`config.mk`:
```
export PLATFORM = asap7
export DESIGN_NAME = cla_pipe_addsub
export DESIGN_NICKNAME = d
export VERILOG_FILES = /design/src/rtl/cla_pkg.sv /design/src/rtl/cla_group4.sv /design/src/rtl/cla_pipe_addsub.sv
export SDC_FILE = /design/constraint.sdc
export NUM_CORES = 1
export LEC_CHECK = 0
export ABC_AREA = 1
export BUFFER_PORTS_ARGS = -buffer_cell BUFx4_ASAP7_75t_R
export CAP_MARGIN = 25
export CORE_AREA = 1.5 1.5 14.4 14.6
export CORNER = WC
export CTS_BUF_LIST = BUFx4_ASAP7_75t_R BUFx8_ASAP7_75t_R
export DETAILED_ROUTE_END_ITERATION = 7
export DIE_AREA = 0 0 15.9 16.1
export PLACE_DENSITY = 0.7
export SYNTH_ARGS = -nofsm -noshare
export SYNTH_HDL_FRONTEND = slang
export SYNTH_HIERARCHICAL = 1
export SYNTH_MINIMUM_KEEP_SIZE = 0
export SYNTH_SLANG_ARGS = --single-unit
```
`constraint.sdc`:
```
# times in ps, capacitances in fF
create_clock -name clk -period 600 [get_ports clk]
set_input_delay 120 -clock clk [delete_from_list [all_inputs] [get_ports clk]]
set_output_delay 120 -clock clk [all_outputs]
set_load 0.5 [all_outputs]
```
`src/rtl/cla_pkg.sv`:
```
// rtl/cla_pkg.sv - shared types and group propagate/generate helper for cla_pipe_addsub
package cla_pkg;

    localparam int GROUP = 4;

    typedef enum logic [1:0] {
        ADD = 2'b00,
        SUB = 2'b01,
        ADC = 2'b10,
        SBB = 2'b11
    } op_t;

    typedef struct packed {
        logic p;
        logic g;
    } grp_pg_t;

    function automatic grp_pg_t group_pg(input logic [GROUP-1:0] p, input logic [GROUP-1:0] g);
        grp_pg_t r;
        r.p = &p;
        r.g = g[3] | (p[3] & g[2]) | (p[3] & p[2] & g[1]) | (p[3] & p[2] & p[1] & g[0]);
        return r;
    endfunction

endpackage

```
`src/rtl/cla_group4.sv`:
```
// rtl/cla_group4.sv - 4-bit in-group lookahead: sum bits and carries from the group carry-in
module cla_group4
    import cla_pkg::*;
(
    input  logic             i_cin,
    input  logic [GROUP-1:0] i_p,
    input  logic [GROUP-1:0] i_g,
    input  logic [GROUP-1:0] i_a,
    input  logic [GROUP-1:0] i_bb,
    output logic [GROUP-1:0] o_sum,
    output logic [GROUP-1:0] o_carry
);

    logic [GROUP-1:0] w_c;

    // every carry is expanded from i_cin directly, so no bit waits on its neighbour
    assign w_c[0] = i_cin;
    assign w_c[1] = i_g[0] | (i_p[0] & i_cin);
    assign w_c[2] = i_g[1] | (i_p[1] & i_g[0]) | (i_p[1] & i_p[0] & i_cin);
    assign w_c[3] = i_g[2] | (i_p[2] & i_g[1]) | (i_p[2] & i_p[1] & i_g[0])
                  | (i_p[2] & i_p[1] & i_p[0] & i_cin);

    assign o_sum   = i_a ^ i_bb ^ w_c;
    assign o_carry = w_c;

endmodule

```
`src/rtl/cla_pipe_addsub.sv`:
```
// rtl/cla_pipe_addsub.sv - two-stage pipelined carry-lookahead add/sub with valid/ready on both sides
module cla_pipe_addsub
    import cla_pkg::*;
#(
    parameter int WIDTH = 16
) (
    input  logic             clk,
    input  logic             nrst,
    input  logic             in_valid,
    output logic             in_ready,
    input  logic [WIDTH-1:0] a,
    input  logic [WIDTH-1:0] b,
    input  logic             cin,
    input  op_t              op,
    output logic             out_valid,
    input  logic             out_ready,
    output logic [WIDTH-1:0] sum,
    output logic             cout,
    output logic             ovf,
    output logic             zero
);

    localparam int NG = WIDTH / GROUP;

    if ((WIDTH % GROUP) != 0 || WIDTH < 4 || WIDTH > 64) begin : g_bad_width
        $error("cla_pipe_addsub: WIDTH must be a multiple of 4 within 4..64");
    end

    function automatic logic group_carry(input logic [NG-1:0] gp, input logic [NG-1:0] gg,
                                         input logic c0, input int k);
        logic v_prod;
        logic v_acc;
        v_prod = 1'b1;
        v_acc  = 1'b0;
        for (int j = k - 1; j >= 0; j--) begin
            v_acc  = v_acc | (v_prod & gg[j]);
            v_prod = v_prod & gp[j];
        end
        return v_acc | (v_prod & c0);
    endfunction

    logic             w_s1_en;
    logic             w_s2_en;
    logic [WIDTH-1:0] w_bb;
    logic             w_c0;
    logic [NG-1:0]    w_in_gp;
    logic [NG-1:0]    w_in_gg;

    logic             r_s1_valid;
    logic [WIDTH-1:0] r_s1_a;
    logic [WIDTH-1:0] r_s1_bb;
    logic             r_s1_c0;
    logic [NG-1:0]    r_s1_gp;
    logic [NG-1:0]    r_s1_gg;

    logic [WIDTH-1:0] w_p;
    logic [WIDTH-1:0] w_g;
    logic [NG:0]      w_gc;
    logic [WIDTH-1:0] w_sum;
    logic [WIDTH-1:0] w_carry;
    logic             w_ovf;

    logic             r_out_valid;
    logic [WIDTH-1:0] r_sum;
    logic             r_cout;
    logic             r_ovf;
    logic             r_zero;

    assign w_s2_en  = !r_out_valid || out_ready;
    assign w_s1_en  = !r_s1_valid || w_s2_en;
    assign in_ready = w_s1_en;

    always_comb begin
        w_bb = b;
        w_c0 = 1'b0;
        case (op)
            ADD: w_c0 = 1'b0;
            SUB: begin
                w_bb = ~b;
                w_c0 = 1'b1;
            end
            ADC: w_c0 = cin;
            SBB: begin
                w_bb = ~b;
                w_c0 = cin;
            end
            default: w_c0 = 1'b0;
        endcase
    end

    for (genvar gi = 0; gi < NG; gi++) begin : g_in_pg
        grp_pg_t w_pg;
        assign w_pg = group_pg(a[gi*GROUP +: GROUP] | w_bb[gi*GROUP +: GROUP],
                               a[gi*GROUP +: GROUP] & w_bb[gi*GROUP +: GROUP]);
        assign w_in_gp[gi] = w_pg.p;
        assign w_in_gg[gi] = w_pg.g;
    end

    always_ff @(posedge clk or negedge nrst) begin
        if (!nrst) begin
            r_s1_valid <= 1'b0;
            r_s1_a     <= '0;
            r_s1_bb    <= '0;
            r_s1_c0    <= 1'b0;
            r_s1_gp    <= '0;
            r_s1_gg    <= '0;
        end else if (w_s1_en) begin
            r_s1_valid <= in_valid;
            if (in_valid) begin
                r_s1_a  <= a;
                r_s1_bb <= w_bb;
                r_s1_c0 <= w_c0;
                r_s1_gp <= w_in_gp;
                r_s1_gg <= w_in_gg;
            end
        end
    end

    assign w_p     = r_s1_a | r_s1_bb;
    assign w_g     = r_s1_a & r_s1_bb;
    assign w_gc[0] = r_s1_c0;

    // each group carry is a flat sum of products over the registered P/G, not a chain
    for (genvar k = 1; k <= NG; k++) begin : g_gc
        assign w_gc[k] = group_carry(r_s1_gp, r_s1_gg, r_s1_c0, k);
    end

    for (genvar gi = 0; gi < NG; gi++) begin : g_grp
        cla_group4 u_grp (
            .i_cin   (w_gc[gi]),
            .i_p     (w_p[gi*GROUP +: GROUP]),
            .i_g     (w_g[gi*GROUP +: GROUP]),
            .i_a     (r_s1_a[gi*GROUP +: GROUP]),
            .i_bb    (r_s1_bb[gi*GROUP +: GROUP]),
            .o_sum   (w_sum[gi*GROUP +: GROUP]),
            .o_carry (w_carry[gi*GROUP +: GROUP])
        );
    end

    // operands of equal sign overflow exactly when carry into and out of the MSB differ
    assign w_ovf = w_carry[WIDTH-1] ^ w_gc[NG];

    always_ff @(posedge clk or negedge nrst) begin
        if (!nrst) begin
            r_out_valid <= 1'b0;
            r_sum       <= '0;
            r_cout      <= 1'b0;
            r_ovf       <= 1'b0;
            r_zero      <= 1'b0;
        end else if (w_s2_en) begin
            r_out_valid <= r_s1_valid;
            if (r_s1_valid) begin
                r_sum  <= w_sum;
                r_cout <= w_gc[NG];
                r_ovf  <= w_ovf;
                r_zero <= ~|w_sum;
            end
        end
    end

    assign out_valid = r_out_valid;
    assign sum       = r_sum;
    assign cout      = r_cout;
    assign ovf       = r_ovf;
    assign zero      = r_zero;

endmodule

```
`asap7_excerpts/config.mk`:
```
# Some lines of asap7/config.mk
# The design's config.mk overrides what is set with ?=.
export DONT_USE_CELLS          = *x1p*_ASAP7* *xp*_ASAP7*
export DONT_USE_CELLS          += SDF* ICG*
export IO_PLACER_H             ?= M4
export IO_PLACER_V             ?= M5
export MIN_ROUTING_LAYER       ?= M2
export MIN_CLK_ROUTING_LAYER   ?= M4
export MAX_ROUTING_LAYER       ?= M7
```
`asap7_excerpts/tech.lef`:
```
# Some lines of asap7/lef/asap7_tech_1x_201209.lef
LAYER M1
  TYPE ROUTING ;
  DIRECTION VERTICAL ;
  PITCH 0.036 ;
  WIDTH 0.018 ;
END M1
LAYER M2
  TYPE ROUTING ;
  DIRECTION HORIZONTAL ;
  WIDTH 0.018 ;
  PITCH 0.045 0.036 ;
END M2
LAYER M3
  TYPE ROUTING ;
  DIRECTION VERTICAL ;
  PITCH 0.036 ;
  WIDTH 0.018 ;
END M3
LAYER M4
  TYPE ROUTING ;
  DIRECTION HORIZONTAL ;
  PITCH 0.048 ;
  WIDTH 0.024 ;
END M4
LAYER M5
  TYPE ROUTING ;
  DIRECTION VERTICAL ;
  PITCH 0.048 ;
  WIDTH 0.024 ;
END M5
LAYER M6
  TYPE ROUTING ;
  DIRECTION HORIZONTAL ;
  PITCH 0.064 ;
  WIDTH 0.032 ;
END M6
LAYER M7
  TYPE ROUTING ;
  DIRECTION VERTICAL ;
  PITCH 0.064 ;
  WIDTH 0.032 ;
  TYPE ROUTING ;
  DIRECTION VERTICAL ;
END M7
# Some lines of asap7/lef/asap7sc7p5t_28_R_1x_220121a.lef
SITE asap7sc7p5t
  CLASS CORE ;
  SIZE 0.054 BY 0.270 ;
END asap7sc7p5t
```
`asap7_excerpts/setRC.tcl`:
```
# Some lines of asap7/setRC.tcl
# kohm/um and fF/um, for estimates until the routed wires are extracted.
set_layer_rc -layer M2 -resistance 4.62311E-02 -capacitance 1.84542E-01
set_layer_rc -layer M3 -resistance 3.63251E-02 -capacitance 1.53955E-01
set_layer_rc -layer M4 -resistance 2.03083E-02 -capacitance 1.89434E-01
set_layer_rc -layer M5 -resistance 1.93005E-02 -capacitance 1.71593E-01
set_layer_rc -layer M6 -resistance 1.18619E-02 -capacitance 1.76146E-01
set_layer_rc -layer M7 -resistance 1.25311E-02 -capacitance 1.47030E-01
set_wire_rc -signal -resistance 3.23151E-02 -capacitance 1.73323E-01
set_wire_rc -clock -resistance 5.13971E-02 -capacitance 1.44549E-01
```
`asap7_excerpts/cells.lib`:
```
/* An excerpt, not the whole library; the values are those that the flow read. Cells: for some kinds
   of gate, the type with the most instances after synthesis (run 1). It also covers part of the
   worst setup path after layout (run 1). Delay tables are given for some arcs of that path. The
   other tables are samples, cut to their first index points. Units and nominal conditions, the same
   in each file, are given once. Other cells, attributes and tables are omitted. */
/* asap7/lib/NLDM/asap7sc7p5t_AO_RVT_SS_nldm_211120.lib.gz */
library (asap7sc7p5t_AO_RVT_SS_nldm_211120) {
  delay_model : table_lookup;
  capacitive_load_unit (1,ff);
  leakage_power_unit : "1pW";
  time_unit : "1ps";
  voltage_unit : "1V";
  input_threshold_pct_fall : 50;
  input_threshold_pct_rise : 50;
  nom_temperature : 100;
  nom_voltage : 0.63;
  output_threshold_pct_fall : 50;
  output_threshold_pct_rise : 50;
  slew_lower_threshold_pct_fall : 10;
  slew_lower_threshold_pct_rise : 10;
  slew_upper_threshold_pct_fall : 90;
  slew_upper_threshold_pct_rise : 90;
  operating_conditions (PVT_0P63V_100C) {
    process : 1;
    temperature : 100;
    voltage : 0.63;
  }
  lu_table_template (delay_template_7x7_x1) {
    variable_1 : input_net_transition;
    variable_2 : total_output_net_capacitance;
  }
  cell (AO31x2_ASAP7_75t_R) {
    area : 0.23328;
    pin (Y) {
      direction : output;
      function : "(A1 * A2 * A3) + (B)";
      timing () {
        related_pin : "A2";
        timing_sense : positive_unate;
        timing_type : combinational;
        cell_rise (delay_template_7x7_x1) {
          index_1 ("5, 10, 20, 40, 80, 160, 320");
          index_2 ("1.44, 2.88, 5.76, 11.52, 23.04, 46.08, 92.16");
          values ( \
            "30.3709, 36.1429, 46.2602, 65.2225, 102.387, 176.34, 323.958", \
            "31.6622, 37.4408, 47.5576, 66.5131, 103.683, 177.638, 325.245", \
            "34.1562, 39.934, 50.0281, 69.0007, 106.164, 180.127, 327.749", \
            "38.9269, 44.7059, 54.8367, 73.8046, 110.984, 184.953, 332.579", \
            "46.5163, 52.5158, 62.8178, 81.9137, 119.164, 193.094, 340.756", \
            "57.9306, 64.0954, 74.5241, 93.7596, 131.148, 205.234, 352.821", \
            "74.2088, 80.821, 91.6289, 110.994, 148.428, 222.737, 371.061" \
          );
        }
      }
    }
    pin (A1) {
      direction : input;
      capacitance : 1.02485;
      rise_capacitance : 1.01623;
      fall_capacitance : 1.02485;
    }
    pin (A2) {
      direction : input;
      capacitance : 0.952211;
      rise_capacitance : 0.952211;
      fall_capacitance : 0.949866;
    }
    pin (A3) {
      direction : input;
      capacitance : 0.942882;
      rise_capacitance : 0.942882;
      fall_capacitance : 0.938257;
    }
    pin (B) {
      direction : input;
      capacitance : 0.85922;
      rise_capacitance : 0.85922;
      fall_capacitance : 0.8588;
    }
  }
}
/* asap7/lib/NLDM/asap7sc7p5t_INVBUF_RVT_SS_nldm_220122.lib.gz */
library (asap7sc7p5t_INVBUF_RVT_SS_nldm_211120) {
  cell (INVx1_ASAP7_75t_R) {
    area : 0.04374;
    leakage_power () {
      value : 707.158;
    }
    pin (Y) {
      direction : output;
      function : "!A";
    }
    pin (A) {
      direction : input;
      capacitance : 0.578766;
      rise_capacitance : 0.578766;
      fall_capacitance : 0.578112;
    }
  }
}
/* asap7/lib/NLDM/asap7sc7p5t_SEQ_RVT_SS_nldm_220123.lib */
library (asap7sc7p5t_SEQ_RVT_SS_nldm_220123) {
  power_lut_template (passive_power_template_7x1) {
    variable_1 : input_transition_time;
  }
  cell (DFFASRHQNx1_ASAP7_75t_R) {
    area : 0.37908;
    leakage_power () {
      value : 4004.39;
    }
    pin (QN) {
      direction : output;
      function : "IQN";
    }
    pin (CLK) {
      direction : input;
      capacitance : 0.433982;
      rise_capacitance : 0.433982;
      fall_capacitance : 0.433396;
      internal_power () {
        when : "(!D * !RESETN * !SETN * !QN)";
        rise_power (passive_power_template_7x1) {
          index_1 ("5, 10");
          values ( \
            "0.212268, 0.210696" \
          );
        }
      }
    }
    pin (D) {
      direction : input;
      capacitance : 0.527811;
      rise_capacitance : 0.527811;
      fall_capacitance : 0.521693;
    }
    pin (RESETN) {
      direction : input;
      capacitance : 0.704025;
      rise_capacitance : 0.704025;
      fall_capacitance : 0.701066;
    }
    pin (SETN) {
      direction : input;
      capacitance : 1.02641;
      rise_capacitance : 1.02641;
      fall_capacitance : 1.0259;
    }
    ff (IQN,IQNN) {
      clear : "!SETN";
      clocked_on : "CLK";
      next_state : "!D";
      preset : "!RESETN";
    }
  }
}
/* asap7/lib/NLDM/asap7sc7p5t_SIMPLE_RVT_SS_nldm_211120.lib.gz */
library (asap7sc7p5t_SIMPLE_RVT_SS_nldm_211120) {
  lu_table_template (delay_template_7x7_x1) {
    variable_1 : input_net_transition;
    variable_2 : total_output_net_capacitance;
  }
  cell (AND2x2_ASAP7_75t_R) {
    area : 0.08748;
    pin (Y) {
      direction : output;
      function : "(A * B)";
      timing () {
        related_pin : "B";
        timing_sense : positive_unate;
        timing_type : combinational;
        cell_rise (delay_template_7x7_x1) {
          index_1 ("5, 10, 20, 40, 80, 160, 320");
          index_2 ("1.44, 2.88, 5.76, 11.52, 23.04, 46.08, 92.16");
          values ( \
            "27.9971, 33.6814, 43.6938, 62.556, 99.6417, 173.513, 321.044", \
            "29.6422, 35.3243, 45.3045, 64.2141, 101.282, 175.126, 322.664", \
            "32.8624, 38.5289, 48.544, 67.4141, 104.511, 178.392, 325.949", \
            "39.1545, 44.7979, 54.791, 73.6516, 110.788, 184.788, 332.309", \
            "48.3686, 54.1786, 64.3634, 83.3068, 120.4, 194.307, 341.884", \
            "61.0362, 67.081, 77.093, 96.362, 133.583, 207.427, 354.98", \
            "77.367, 84.0879, 94.6544, 113.627, 150.68, 225.064, 372.528" \
          );
        }
      }
    }
    pin (A) {
      direction : input;
      capacitance : 0.447496;
      rise_capacitance : 0.447496;
      fall_capacitance : 0.437154;
    }
    pin (B) {
      direction : input;
      capacitance : 0.490388;
      rise_capacitance : 0.489888;
      fall_capacitance : 0.490388;
    }
  }
  cell (NAND2x1_ASAP7_75t_R) {
    area : 0.08748;
    leakage_power () {
      value : 1019.9;
    }
    pin (Y) {
      direction : output;
      function : "(!A) + (!B)";
    }
    pin (A) {
      direction : input;
      capacitance : 0.924899;
      rise_capacitance : 0.924899;
      fall_capacitance : 0.89242;
    }
    pin (B) {
      direction : input;
      capacitance : 0.924444;
      rise_capacitance : 0.924352;
      fall_capacitance : 0.924444;
    }
  }
  cell (NOR2x1_ASAP7_75t_R) {
    area : 0.08748;
    leakage_power () {
      value : 1352.53;
    }
    pin (Y) {
      direction : output;
      function : "(!A * !B)";
      timing () {
        related_pin : "B";
        timing_sense : negative_unate;
        timing_type : combinational;
        cell_rise (delay_template_7x7_x1) {
          index_1 ("5, 10, 20, 40, 80, 160, 320");
          index_2 ("0.72, 1.44, 2.88, 5.76, 11.52, 23.04, 46.08");
          values ( \
            "12.1889, 16.9342, 26.1668, 44.5129, 81.1016, 154.208, 300.317", \
            "13.4956, 18.2622, 27.5688, 45.9378, 82.7083, 155.675, 301.895", \
            "16.5138, 21.2471, 30.6211, 48.9933, 85.4895, 158.619, 304.702", \
            "20.4932, 26.8619, 36.9603, 55.316, 91.9271, 164.929, 310.919", \
            "25.4163, 33.7926, 47.462, 68.3238, 104.858, 177.894, 323.032", \
            "30.898, 42.3245, 60.5409, 88.2329, 130.883, 203.894, 349.498", \
            "36.5327, 51.5052, 75.9461, 112.316, 169.817, 256.109, 400.973" \
          );
        }
      }
    }
    pin (A) {
      direction : input;
      capacitance : 0.940205;
      rise_capacitance : 0.913092;
      fall_capacitance : 0.940205;
    }
    pin (B) {
      direction : input;
      capacitance : 0.955654;
      rise_capacitance : 0.955654;
      fall_capacitance : 0.953931;
    }
  }
}
```
After elaboration in Yosys (flattened, before gate mapping) --
Index checks and enable logic that the tools add are counted.
Storage, ports and cells: register bits after elaboration 62, input bits 39, word-level logic and storage cells 169
Operators by class: equality and inequality tests 3, muxes and demuxes 2, bitwise gates (word level) 138, reductions and logical operators 15
Operators with widths (number):
- 1-bit bitwise AND | 72
- 1-bit bitwise OR | 46
- 4-bit bitwise XOR | 8
- 4-bit bitwise AND | 4
- 16-bit 2-to-1 mux | 1
- 16-bit NOT | 1
- 4-bit bitwise OR | 4
- 4-bit AND reduction | 4
- 16-bit OR reduction | 1
- 15-bit bitwise AND | 1
- 15-bit bitwise OR | 1
- 2-bit equality test, second input constant | 2
- 2-bit AND reduction | 2
- 2-bit OR reduction | 2
- 1-bit zero test | 3
- 1-bit case mux with 3 select lines | 1
- 2-bit by 1-bit equality test with 1-bit output, second input constant | 1
- 2-bit zero test | 1
- 1-bit logical OR | 2
- 1-bit bitwise XOR | 1

Longest topological paths before layout --
Gate-level depths: netlist (run 1).
depth in word-level cells 9, depth in mapped cells 11

By module --
Netlist (run 1), hierarchy kept.
By module, submodules not included:
- cla_pipe_addsub | times used 1, cells an instance 463, area each 56.658 µm²
- cla_group4 | times used 4, cells an instance 17, area each 2.085 µm²

Worst setup path before layout (run 1) --
No wires, ideal clock.
kind flip-flop to flip-flop, from register r_s1_gp[0], to register r_zero (netlist: zero), data arrival time 439.9 ps, setup slack 125.6 ps, stages on the path, launching flop included 11, path buffers 0, path through DFFASRHQNx1 -> OAI21x1 -> AND2x2 -> NOR2x1 -> OAI21x1 -> AOI21x1 -> INVx2 -> XOR2x2 -> OR4x1 -> NOR2x1 -> AO31x2
RTL lines:
- start: declaration | RTL line cla_pipe_addsub.sv:53 | logic [NG-1:0] r_s1_gp;
- start signal: assignment | RTL line cla_pipe_addsub.sv:113 | r_s1_gp <= w_in_gp;
- 1-bit bitwise AND (*) | RTL line cla_pipe_addsub.sv:39 | return v_acc | (v_prod & c0);
- 1-bit bitwise OR (*) | RTL line cla_pipe_addsub.sv:39
- named net w_gc[1] | RTL line cla_pipe_addsub.sv:58 | logic [NG:0] w_gc;
- 1-bit bitwise AND (on tied branches) | RTL line cla_group4.sv:18, cla_group4.sv:19, cla_group4.sv:21
- 1-bit bitwise OR (on tied branches) | RTL line cla_group4.sv:18, cla_group4.sv:19, cla_group4.sv:21
- 4-bit bitwise XOR (*) | RTL line cla_group4.sv:23 | assign o_sum = i_a ^ i_bb ^ w_c;
- 16-bit OR reduction (*) | RTL line cla_pipe_addsub.sv:156 | r_zero <= ~|w_sum;
- 1-bit zero test (*) | RTL line cla_pipe_addsub.sv:156
- end signal: assignment | RTL line cla_pipe_addsub.sv:156
- end: declaration | RTL line cla_pipe_addsub.sv:67 | logic r_zero;
The timed path passes the listed nets; every way through them passes the cells marked *. A chain may end at the register's enable or synchronous reset.

Worst setup path after layout (run 1) --
Ends and elaborated chain as after synthesis.

Use of the excerpt's cells after synthesis (run 1) --
Instances and area:
- INVx1 | number 107, area of all instances 4.680 µm²
- NOR2x1 | number 83, area of all instances 7.261 µm²
- NAND2x1 | number 75, area of all instances 6.561 µm²
- DFFASRHQNx1 | number 62, area of all instances 23.503 µm²
- AND2x2 | number 6, area of all instances 0.525 µm²
- AO31x2 | number 1, area of all instances 0.233 µm²
- types not in the excerpt (20) | number 197, area of all instances 22.234 µm²
- total | number 531, area of all instances 64.998 µm²

Worst setup path after layout (run 1), arc by arc --
Loads are pin plus wire capacitance. Wire resistance can move a delay away from a plain table lookup.
Start of the path: kind flip-flop to flip-flop, clock arrival at the launching flip-flop 88.6 ps
Arcs:
- DFFASRHQNx1 | timing arc CLK -> QN, edges rise -> fall, input wire delay 0.0 ps, slew at the input 31.1 ps, fanout 2, load capacitance 2.42 fF, arc delay 108.6 ps, output arrival 197.2 ps
- OAI21x1 | timing arc A1 -> Y, edges fall -> rise, input wire delay 0.2 ps, slew at the input 56.0 ps, fanout 4, load capacitance 4.20 fF, arc delay 52.9 ps, output arrival 250.3 ps
- AND2x2 | timing arc B -> Y, edges rise -> rise, input wire delay 0.4 ps, slew at the input 77.7 ps, fanout 1, load capacitance 1.04 fF, arc delay 46.2 ps, output arrival 296.9 ps
- NOR2x1 | timing arc B -> Y, edges rise -> fall, input wire delay 0.1 ps, slew at the input 17.6 ps, fanout 2, load capacitance 1.72 fF, arc delay 19.7 ps, output arrival 316.7 ps
- OAI21x1 | timing arc A2 -> Y, edges fall -> rise, input wire delay 0.1 ps, slew at the input 29.6 ps, fanout 2, load capacitance 2.74 fF, arc delay 34.1 ps, output arrival 350.9 ps
- AOI21x1 | timing arc A1 -> Y, edges rise -> fall, input wire delay 0.6 ps, slew at the input 62.1 ps, fanout 3, load capacitance 3.52 fF, arc delay 41.6 ps, output arrival 393.0 ps
- INVx2 | timing arc A -> Y, edges fall -> rise, input wire delay 0.5 ps, slew at the input 50.6 ps, fanout 1, load capacitance 0.95 fF, arc delay 18.1 ps, output arrival 411.7 ps
- XOR2x2 | timing arc B -> Y, edges rise -> fall, input wire delay 0.1 ps, slew at the input 20.8 ps, fanout 2, load capacitance 1.21 fF, arc delay 42.7 ps, output arrival 454.4 ps
- OR4x1 | timing arc C -> Y, edges fall -> fall, input wire delay 0.1 ps, slew at the input 17.3 ps, fanout 1, load capacitance 1.11 fF, arc delay 61.6 ps, output arrival 516.1 ps
- NOR2x1 | timing arc B -> Y, edges fall -> rise, input wire delay 0.1 ps, slew at the input 26.4 ps, fanout 1, load capacitance 0.98 fF, arc delay 19.7 ps, output arrival 535.9 ps
- AO31x2 | timing arc A2 -> Y, edges rise -> rise, input wire delay 0.1 ps, slew at the input 24.5 ps, fanout 1, load capacitance 0.61 fF, arc delay 31.9 ps, output arrival 567.8 ps
At the end point: data arrival time 567.8 ps, data required time 659.0 ps, setup slack 91.1 ps

==> results of run 1 <==
## metal layers
| metal | track usage, % | part of all wire, % |
|---|---|---|
| M2 | 12.67 | 41 |
| M3 | 11.01 | 48 |
| M4 | 1.434 | 6.5 |
| M5 | 2.280 | 4.1 |
| M6 | 0 | 0 |
| M7 | 0 | 0 |
## through the flow
step / instance area [um^2] / hold slack (ps)
6_report: 76.56 / 73.27
3_5_place_dp: 74.87 / 84.73
4_1_cts: 76.56 / 77.02
2_1_floorplan: 66.67 / 79.57
3_3_place_gp: 74.87 / 84.17
5_1_grt: 76.56 / 72.65
## layout make-up
class / count / area [um^2] / area share [%]
clock buffer: 13 / 1.473 / 1.923
clock inverter: 3 / 0.2187 / 0.2857
inverter: 113 / 5.030 / 6.570
multi-input combinational: 327 / 34.15 / 44.60
sequential: 62 / 23.50 / 30.70
tap: 96 / 2.799 / 3.656
tie: 62 / 2.712 / 3.542
timing repair buffer: 64 / 6.678 / 8.722
## registers in the layout, summed over array words and instances, names as in the netlist, 4 cells and up
register  flops
r_s1_gp       4
r_s1_a       16
sum          16
r_s1_bb      16
r_s1_gg       4
## layout by cell type, fill, tap and decap left out, types with 6 or more instances in the layout
cell type	instances
NOR2x1	79
INVx2	6
DFFASRHQNx1	62
NAND2x1	71
AND3x1	10
XOR2x2	28
AO21x1	54
AOI21x1	29
OAI21x1	18
TIEHIx1	62
INVx1	107
AND2x2	6
BUFx4	70
XOR2x1	8
## how the worst max path moves through the flow
stage | slack (ps) | to | start | cells past startpoint
after floorplan | 136 | zero | r_s1_gp[0] | 10
after global placement | 79 | r_s1_gp[3] | op[0] | 7
after detailed placement | 71 | r_s1_gp[3] | op[0] | 7
after CTS | 90 | zero | r_s1_gp[0] | 10
after global routing | 73 | zero | r_s1_gp[0] | 10
final | 91 | zero | r_s1_gp[0] | 10
## worst max-delay path, delay by kind of cell, from the launching register on
| kind | cells | cell delay (ps) |
|---|---|---|
| AOI/OAI and AO/OA | 4 | 160 |
| xor gates and xnor gates | 1 | 43 |
| buffers and inverters | 1 | 18 |
| DFF | 1 | 109 |
| and+or+nand+nor | 4 | 147 |
## power breakdown
group	switching [W]	internal [W]	leakage [nW]
registers	0.0000194	0.000118	147
clock network	0.0000337	0.0000360	27.9
logic	0.0000807	0.0000920	493
total	0.000134	0.000245	669
==> reports/results.txt, run 1 <==
Drt drc = 0
Max frequency = 1965 MHz
Layout area overhead = 19.61%
Slowest-stage cell, CP = DFFASRHQNx1
CP arrival = 568 ps
Crit Path Max Fanout = 4
# IOs = 60
Standard-cell rows = 48
Core area = 166.6 um^2
Fin. Hold Viols = 0
# Post-CTS Setup Buffers = 0
Synth Instances = 519
R2R Setup Slk = 91 ps
Placer Congestion = 0.5286
Syn Std Cell Area = 64.01 um^2
WL/cell = 1.500 um
Setup repair after global routing missed its margin = no
DR iter-0 viols = 48
Post-DRT Antenna Nets = 0
Ant. Diodes = 0
Die Y-Extent = 16.10 um
Peak VDD IR = 1.252 mV
Num CTS Buffers = 9
Detail Route M3 WL = 531 um
CTS tree = done
Hpwl dp = 919.9 um
Placed insts = 724
Final WL = 1110 um
Leakage Power = 668.7 nW
Reg2reg start = r_s1_gp[0]
Clk Latency, worst-skew pair = 90 ps
Reg2reg end = zero
Number of global-route vias before repair = 4148
CTS resizes = 0
Horiz. Die Dim = 15.90 um
Setup TNS = 0 ps
Root Driver = BUFx4
Clk buf depth = 2
Die Area = 256.0 um^2
Crit path cell chain = OAI21x1 > AND2x2 > NOR2x1 > OAI21x1 > AOI21x1 > INVx2 > XOR2x2 > OR4x1 > NOR2x1 > AO31x2
Wire length on M2 = 460 um
Outcome = complete, no violations
Crit Path Class = reg2reg
Share of cells above drive strength 1 = 19.72%
Avg Cell Area, Syn = 0.1233 um^2
Slew @ Worst Pin = 230.2 ps
MaxCap Viol Count = 0
Finished Core Util = 45.96%
Final Max Tran Viols = 0
Port Buffers = 59
Largest net degree at the start of global routing = 63
Worst-path clk slew = 31 ps
Worst rel slew slack = 28.05%
H-tree levels = 3
PwrDens = 4962 nW/um^2
Worst path max stage delay = 109 ps
Final setup fails = 0
Congestion Overflow GR = 0
Pre-CTS setup slack = 70.71 ps
M4 wire length = 72 um
First-pass GRT wire length = 1875 um
Initial core utilization = 38.43%
Cts-stage hold buffer count = 0
Fin crit period = 508.9 ps
Non-Filler Instances = 740
Setup Skew = 6.517 ps
CP Launch Type = flop
GR Util All Layers = 5.604%
Vias/cell = 5.630
Via count = 4166
Clock sink count = 62
Power, Total = 0.0003799 W
Register-to-Register Path Depth = 10
Fillers = 919
Worst path required time = 659 ps
Nets = 678
Yosys warns = 36
Setup ws final = 91.12 ps
Hold Path Class = in2async
Crit. End Element = flop
Pre-Repair DR Iteration Count = 3
Tcrit/Tclk final = 84.81%
Power figures use the tool's default switching activity.
==> inputs of run 2 (changes only) <==
--- a/config.mk
+++ b/config.mk
@@ -13,7 +13,7 @@
 export CTS_BUF_LIST = BUFx4_ASAP7_75t_R BUFx8_ASAP7_75t_R
 export DETAILED_ROUTE_END_ITERATION = 7
 export DIE_AREA = 0 0 15.9 16.1
-export PLACE_DENSITY = 0.7
+export PLACE_DENSITY = 0.73
 export SYNTH_ARGS = -nofsm -noshare
 export SYNTH_HDL_FRONTEND = slang
 export SYNTH_HIERARCHICAL = 1
==> constraint.sdc (replaced) <==
# times in ps, capacitances in fF
create_clock -name clk -period 410 [get_ports clk]
set_input_delay 82 -clock clk [delete_from_list [all_inputs] [get_ports clk]]
set_output_delay 82 -clock clk [all_outputs]
set_load 0.5 [all_outputs]
==> run 2 against run 1 <==
  * The flow now finishes with violations (negative setup slack)
  * Register-to-register slack worse by 130 ps
  * Die area did not move
  * Utilization rose by 1.5 points
  * Via count is 4.5% higher
==> reports/results.txt, run 2 (synthesis results as in run 1) <==
WL/cell = 1.435 um (-4.3%)
Clk buf depth = 2 (unchanged)
Standard-cell rows = 48 (unchanged)
Design area = 79.11 um^2 (+3.3%)
Area of the multi-input gates = 34.20 um^2 (+0.17%)
Initial core utilization = 38.43% (unchanged)
Num CTS Buffers = 9 (unchanged)
Setup ws final = -39.93 ps (-131.1 ps)
Nets = 713 (+5.2%)
# IOs = 60 (unchanged)
Leakage Power = 704.6 nW (+5.4%)
Failing checks = negative setup slack
Slowest-stage cell, CP = DFFASRHQNx1
Clk Latency, worst-skew pair = 89 ps (about the same)
Crit Path Class = reg2reg
Drt drc = 0 (unchanged)
Horiz. Die Dim = 15.90 um (unchanged)
CP Launch Type = flop
Outcome = finished, violations left
Largest net degree at the start of global routing = 63 (unchanged)
Peak VDD IR = 1.924 mV (+54%)
Final Max Tran Viols = 0 (unchanged)
Most common cell after layout, fill and taps aside = INVx1
Most frequent cells in the layout = INVx1 (106), NOR2x1 (79), NAND2x1 (70), BUFx4 (67)
Port Buffers = 59 (unchanged)
Post-DRT Antenna Nets = 0 (unchanged)
Placer Congestion = 0.5315 (+0.55%)
Crit path cell chain = OAI21x1 > AND2x2 > NOR2x1 > INVx1 > AOI21x1 > OAI21x1 > XOR2x1 > OR4x1 > NOR2x1 > AO31x2
GR Util All Layers = 5.581% (-0.023 points)
Slew @ Worst Pin = 225.2 ps (-4.991 ps)
Hold Path Class = in2async
CP arrival = 511 ps (-57 ps)
Die Y-Extent = 16.10 um (unchanged)
Worst-path clk slew = 32 ps (about the same)
Root Driver = BUFx4
Fin crit period = 449.9 ps (-58.95 ps)
Vias/cell = 5.619 (-0.18%)
Worst path max stage delay = 97 ps (-12 ps)
Final setup fails = 2 (+2)
Via count = 4355 (+4.5%)
Setup TNS = -49.17 ps (-49.17 ps)
Fin. Hold Viols = 0 (unchanged)
Pre-Repair DR Iteration Count = 3 (unchanged)
MaxCap Viol Count = 0 (unchanged)
Congestion Overflow GR = 0 (unchanged)
Setup repair after global routing missed its margin = yes
CTS tree = done
Number of global-route vias before repair = 4157 (+0.22%)
PwrDens = 7174 nW/um^2 (+45%)
Cell Area, Placed = 77.22 um^2 (+3.1%)
Core area = 166.6 um^2 (unchanged)
Clock sink count = 62 (unchanged)
DR iter-0 viols = 88 (+83%)
Die Area = 256.0 um^2 (unchanged)
Crit Path Max Fanout = 3 (-1)
Max frequency = 2223 MHz (+13%)
Crit. End Element = flop
Fillers = 873 (-5.0%)
First-pass GRT wire length = 1887 um (+0.64%)
Hpwl dp = 947.7 um (+3.0%)
Worst rel slew slack = 29.61% (+1.6 points)
Final WL = 1112 um (+0.18%)
H-tree levels = 3 (unchanged)
Share of cells above drive strength 1 = 24.15% (+4.4 points)
Tcrit/Tclk final = 109.7% (+25 points)
Ant. Diodes = 0 (unchanged)
Layout area overhead = 23.60%
Setup Skew = 5.301 ps (-1.216 ps)
Worst path required time = 471 ps (-188 ps)
Cts-stage hold buffer count = 0 (unchanged)
FF/Latch Area = 23.50 um^2 (unchanged)
[run 2: layer usage]
| layer | vias up | part of all wire, % | GRT usage, % | wire length [um] |
|---|---|---|---|---|
| M7 | - | 0 | 0 | 0 |
| M1 | 1808 | - | - | - |
| M3 | 170 | 49 | 10.85 | 540 |
| M2 | 2330 | 39 | 12.61 | 436 |
| M5 | 0 | 4.6 | 2.201 | 51 |
| M4 | 47 | 7.4 | 1.652 | 82 |
| M6 | 0 | 0 | 0 | 0 |
[run 2: path summary, 6_finish.rpt]
path / slack (ps) / from / depth (start not counted) / to
max: -40 / r_s1_gg[0] / 10 / zero
min: 32 / nrst / 1 / r_s1_bb[2]
max reg2reg: -40 / r_s1_gg[0] / 10 / zero
min reg2reg: 85 / sum[12] / 1 / sum[12]
max in group asynchronous: 315 / nrst / 1 / ovf
min in group clk: 65 / cin / 3 / r_s1_c0
[run 2: worst max-delay path: cells and delay by family, from the launching register on]
family | cells | cell delay, ps
AO/OA/AOI/OAI | 4 | 120
XOR/XNOR | 1 | 42
buffers and inverters | 1 | 23
flip-flops | 1 | 97
AND/OR/NAND/NOR | 4 | 138
[run 2: power by group]
part	switching (W)	internal [W]	leakage (nW)	total, W
sequential	0.0000283	0.000172	147	0.000200
combinational	0.000123	0.000150	533	0.000274
clock	0.0000516	0.0000416	24.5	0.0000932
total	0.000203	0.000364	705	0.000568
[run 2: cell type report]
class	count	area share, %
clock buffers	10	1.382
clock inverters	6	0.5529
inverters	113	6.395
multi-input cells	327	43.24
flip-flops and latches	62	29.71
well taps	96	3.539
tie cells	62	3.428
repair buffers	99	11.76
[run 2: what timing repair did]
action,in CTS,in global routing
pin swaps,0,3
setup buffers,1,3
gates resized for setup,2,5
endpoints found under the setup margin,3,5
[run 2: per-stage QoR]
stage	util [%]	setup slack, ps	power (W)	hold slack (ps)	cells
6_report	47.50	-39.93	0.0005676	32.11	775
5_1_grt	47.50	-52.17	0.0005945	31.12	775
4_1_cts	47.30	-41.71	0.0005699	34.76	772
3_5_place_dp	46.36	-36.20	0.0004775	86.01	756
3_3_place_gp	46.36	-27.59	0.0004736	84.53	756
2_1_floorplan	-	-40.93	0.0003907	53.75	580
==> inputs of run 3 (changes only) <==
--- a/config.mk
+++ b/config.mk
@@ -7,13 +7,14 @@
 export LEC_CHECK = 0
 export ABC_AREA = 1
 export BUFFER_PORTS_ARGS = -buffer_cell BUFx4_ASAP7_75t_R
-export CAP_MARGIN = 25
-export CORE_AREA = 1.5 1.5 14.4 14.6
+export CAP_MARGIN = 20
+export CORE_AREA = 1.5 1.5 15.3 15.5
 export CORNER = WC
 export CTS_BUF_LIST = BUFx4_ASAP7_75t_R BUFx8_ASAP7_75t_R
 export DETAILED_ROUTE_END_ITERATION = 7
-export DIE_AREA = 0 0 15.9 16.1
-export PLACE_DENSITY = 0.73
+export DIE_AREA = 0 0 16.8 17
+export GPL_TIMING_DRIVEN = 1
+export PLACE_DENSITY = 0.67
 export SYNTH_ARGS = -nofsm -noshare
 export SYNTH_HDL_FRONTEND = slang
 export SYNTH_HIERARCHICAL = 1
==> run 3 against run 2 <==
  * The run still ends with negative setup slack unresolved
  * Critical path depth unchanged
  * Sequential cell count unchanged
  * Register-to-register slack improved by 9 ps
  * Critical path type unchanged
==> reports/results.txt, run 3 (synthesis results as in run 1) <==
Outcome = finished, violations left
Failing checks = negative setup slack
Pre-CTS setup slack = -30.25 ps (+5.950 ps)
Area of the multi-input gates = 34.20 um^2 (unchanged)
Drt drc = 0 (unchanged)
Crit. End Element = flop
Standard-cell rows = 51 (+6.3%)
Post-DRT Antenna Nets = 0 (unchanged)
Layout area overhead = 22.87%
# IOs = 60 (unchanged)
Crit Path Class = reg2reg
DR iter-0 viols = 58 (-34%)
Peak VDD IR = 1.708 mV (-11%)
Die Y-Extent = 17 um (+5.6%)
Most frequent cells in the layout = INVx1 (106), NOR2x1 (79), NAND2x1 (70), BUFx4 (70)
Final setup fails = 1 (-1)
Initial core utilization = 33.76% (-4.7 points)
Min Hold Slack = 31.04 ps (-1.076 ps)
Hpwl dp = 959.8 um (+1.3%)
Pre-Repair DR Iteration Count = 4 (+1)
First-pass GRT wire length = 1910 um (+1.2%)
Setup Skew = 5.859 ps (+0.5578 ps)
Slew @ Worst Pin = 240.6 ps (+15.31 ps)
Max frequency = 2268 MHz (+2.0%)
Congestion Overflow GR = 0 (unchanged)
CP Launch Type = flop
Finished Core Util = 41.48% (-6.0 points)
Horiz. Die Dim = 16.80 um (+5.7%)
Setup ws final = -30.98 ps (+8.952 ps)
CTS tree = done
Clock sink count = 62 (unchanged)
MaxCap Viol Count = 0 (unchanged)
Leakage Power = 695.0 nW (-1.4%)
Worst path required time = 469 ps (-2 ps)
Num CTS Buffers = 9 (unchanged)
Root Driver = BUFx4
Fillers = 957 (+9.6%)
Clk buf depth = 2 (unchanged)
Final WL = 1138 um (+2.3%)
Ant. Diodes = 0 (unchanged)
Tcrit/Tclk final = 107.6% (-2.2 points)
Largest net degree at the start of global routing = 63 (unchanged)
Vias/cell = 5.461 (-2.8%)
H-tree levels = 3 (unchanged)
Final Max Tran Viols = 0 (unchanged)
Number of global-route vias before repair = 4169 (+0.29%)
Crit Path Max Fanout = 3 (unchanged)
Core area = 189.6 um^2 (+14%)
Clk Latency, worst-skew pair = 88 ps (about the same)
Die Area = 285.6 um^2 (+12%)
Detail Route M3 WL = 513 um (-5.0%)
GR Util All Layers = 5.098% (-0.48 points)
WL/cell = 1.474 um (+2.7%)
Placer Congestion = 0.5412 (+1.8%)
Fin. Hold Viols = 0 (unchanged)
PwrDens = 7165 nW/um^2 (-0.13%)
Worst-path clk slew = 29 ps (-3 ps)
Most common cell after layout, fill and taps aside = INVx1
Port Buffers = 59 (unchanged)
Wire length on M2 = 498 um (+14%)
FF/Latch Area = 23.50 um^2 (unchanged)
CP arrival = 500 ps (-11 ps)
Nets = 706 (-0.98%)
Via count = 4216 (-3.2%)
Fin crit period = 441.0 ps (-8.952 ps)
Setup repair after global routing missed its margin = yes
Worst rel slew slack = 24.83% (-4.8 points)
Hold Path Class = in2async
Share of cells above drive strength 1 = 23.13% (-1.0 points)
M4 wire length = 84 um (+2.4%)
-- run 3: cell types whose count changed in the layout (fill, tap and decap cells not counted) --
| cell | before | now |
|---|---|---|
| BUFx3 | 9 | 6 |
| BUFx4 | 67 | 70 |
| BUFx2 | 28 | 23 |
| INVx2 | 9 | 8 |
| BUFx5 | 0 | 1 |
| BUFx4f | 1 | 0 |
| INVx4 | 3 | 0 |
-- run 3: worst paths after layout --
check	depth (start not counted)	end	slack (ps)	start
worst max-delay path	10	zero	-31	r_s1_c0
worst min-delay path	1	sum[1]	31	nrst
worst max register to register	10	zero	-31	r_s1_c0
worst min register to register	1	cout	86	cout
max in group asynchronous	1	sum[12]	311	nrst
min in group clk	3	r_s1_c0	66	cin
-- run 3: final cells by class --
type,count,share of cell area [%]
Clock inverter,2,0.1483
Multi-Input combinational cell,327,43.49
Clock buffer,12,1.650
Tie cell,62,3.448
Inverter,113,6.433
Tap cell,102,3.782
Timing Repair Buffer,92,11.16
Sequential cell,62,29.89
-- run 3: what timing repair did --
action                     in CTS  in global routing
setup endpoints to repair       3                  4
pin swaps                       0                  3
setup buffers                   3                  4
gates resized for setup         4                  1
hold buffers                    0                  0
-- run 3: where the power goes --
part	internal, W	switching (W)
logic	0.000149	0.000124
clock network	0.0000449	0.0000452
registers	0.000172	0.0000283
total	0.000366	0.000197
-- run 3: metrics by stage --
step / total power (W) / area, um^2 / instances / setup TNS [ps]
2_1_floorplan: 0.0003907 / 66.67 / 580 / -40.93
3_3_place_gp: 0.0004731 / 76.75 / 753 / -36.68
3_5_place_dp: 0.0004763 / 76.75 / 753 / -45.12
4_1_cts: 0.0005682 / 78.41 / 769 / -34.27
5_1_grt: 0.0005910 / 78.64 / 772 / -72.46
6_report: 0.0005635 / 78.64 / 772 / -30.98
-- run 3: per-layer routing --
metal,share of wire [%],vias to the layer above,GRT usage (%)
M1,-,1789,-
M2,44,2236,12.06
M3,45,156,9.575
M4,7.4,35,1.439
M5,3.5,0,1.904
M6,0,0,0
M7,0,-,0
-- run 3: critical path, cell delays in order, from the launching register on --
cell         delay, ps
DFFASRHQNx1        100
OAI21x1             28
AND2x2              34
NOR2x1              19
OAI21x1             27
AOI21x1             31
INVx2               17
XOR2x2              42
OR4x1               61
NOR2x1              20
AO31x2              32
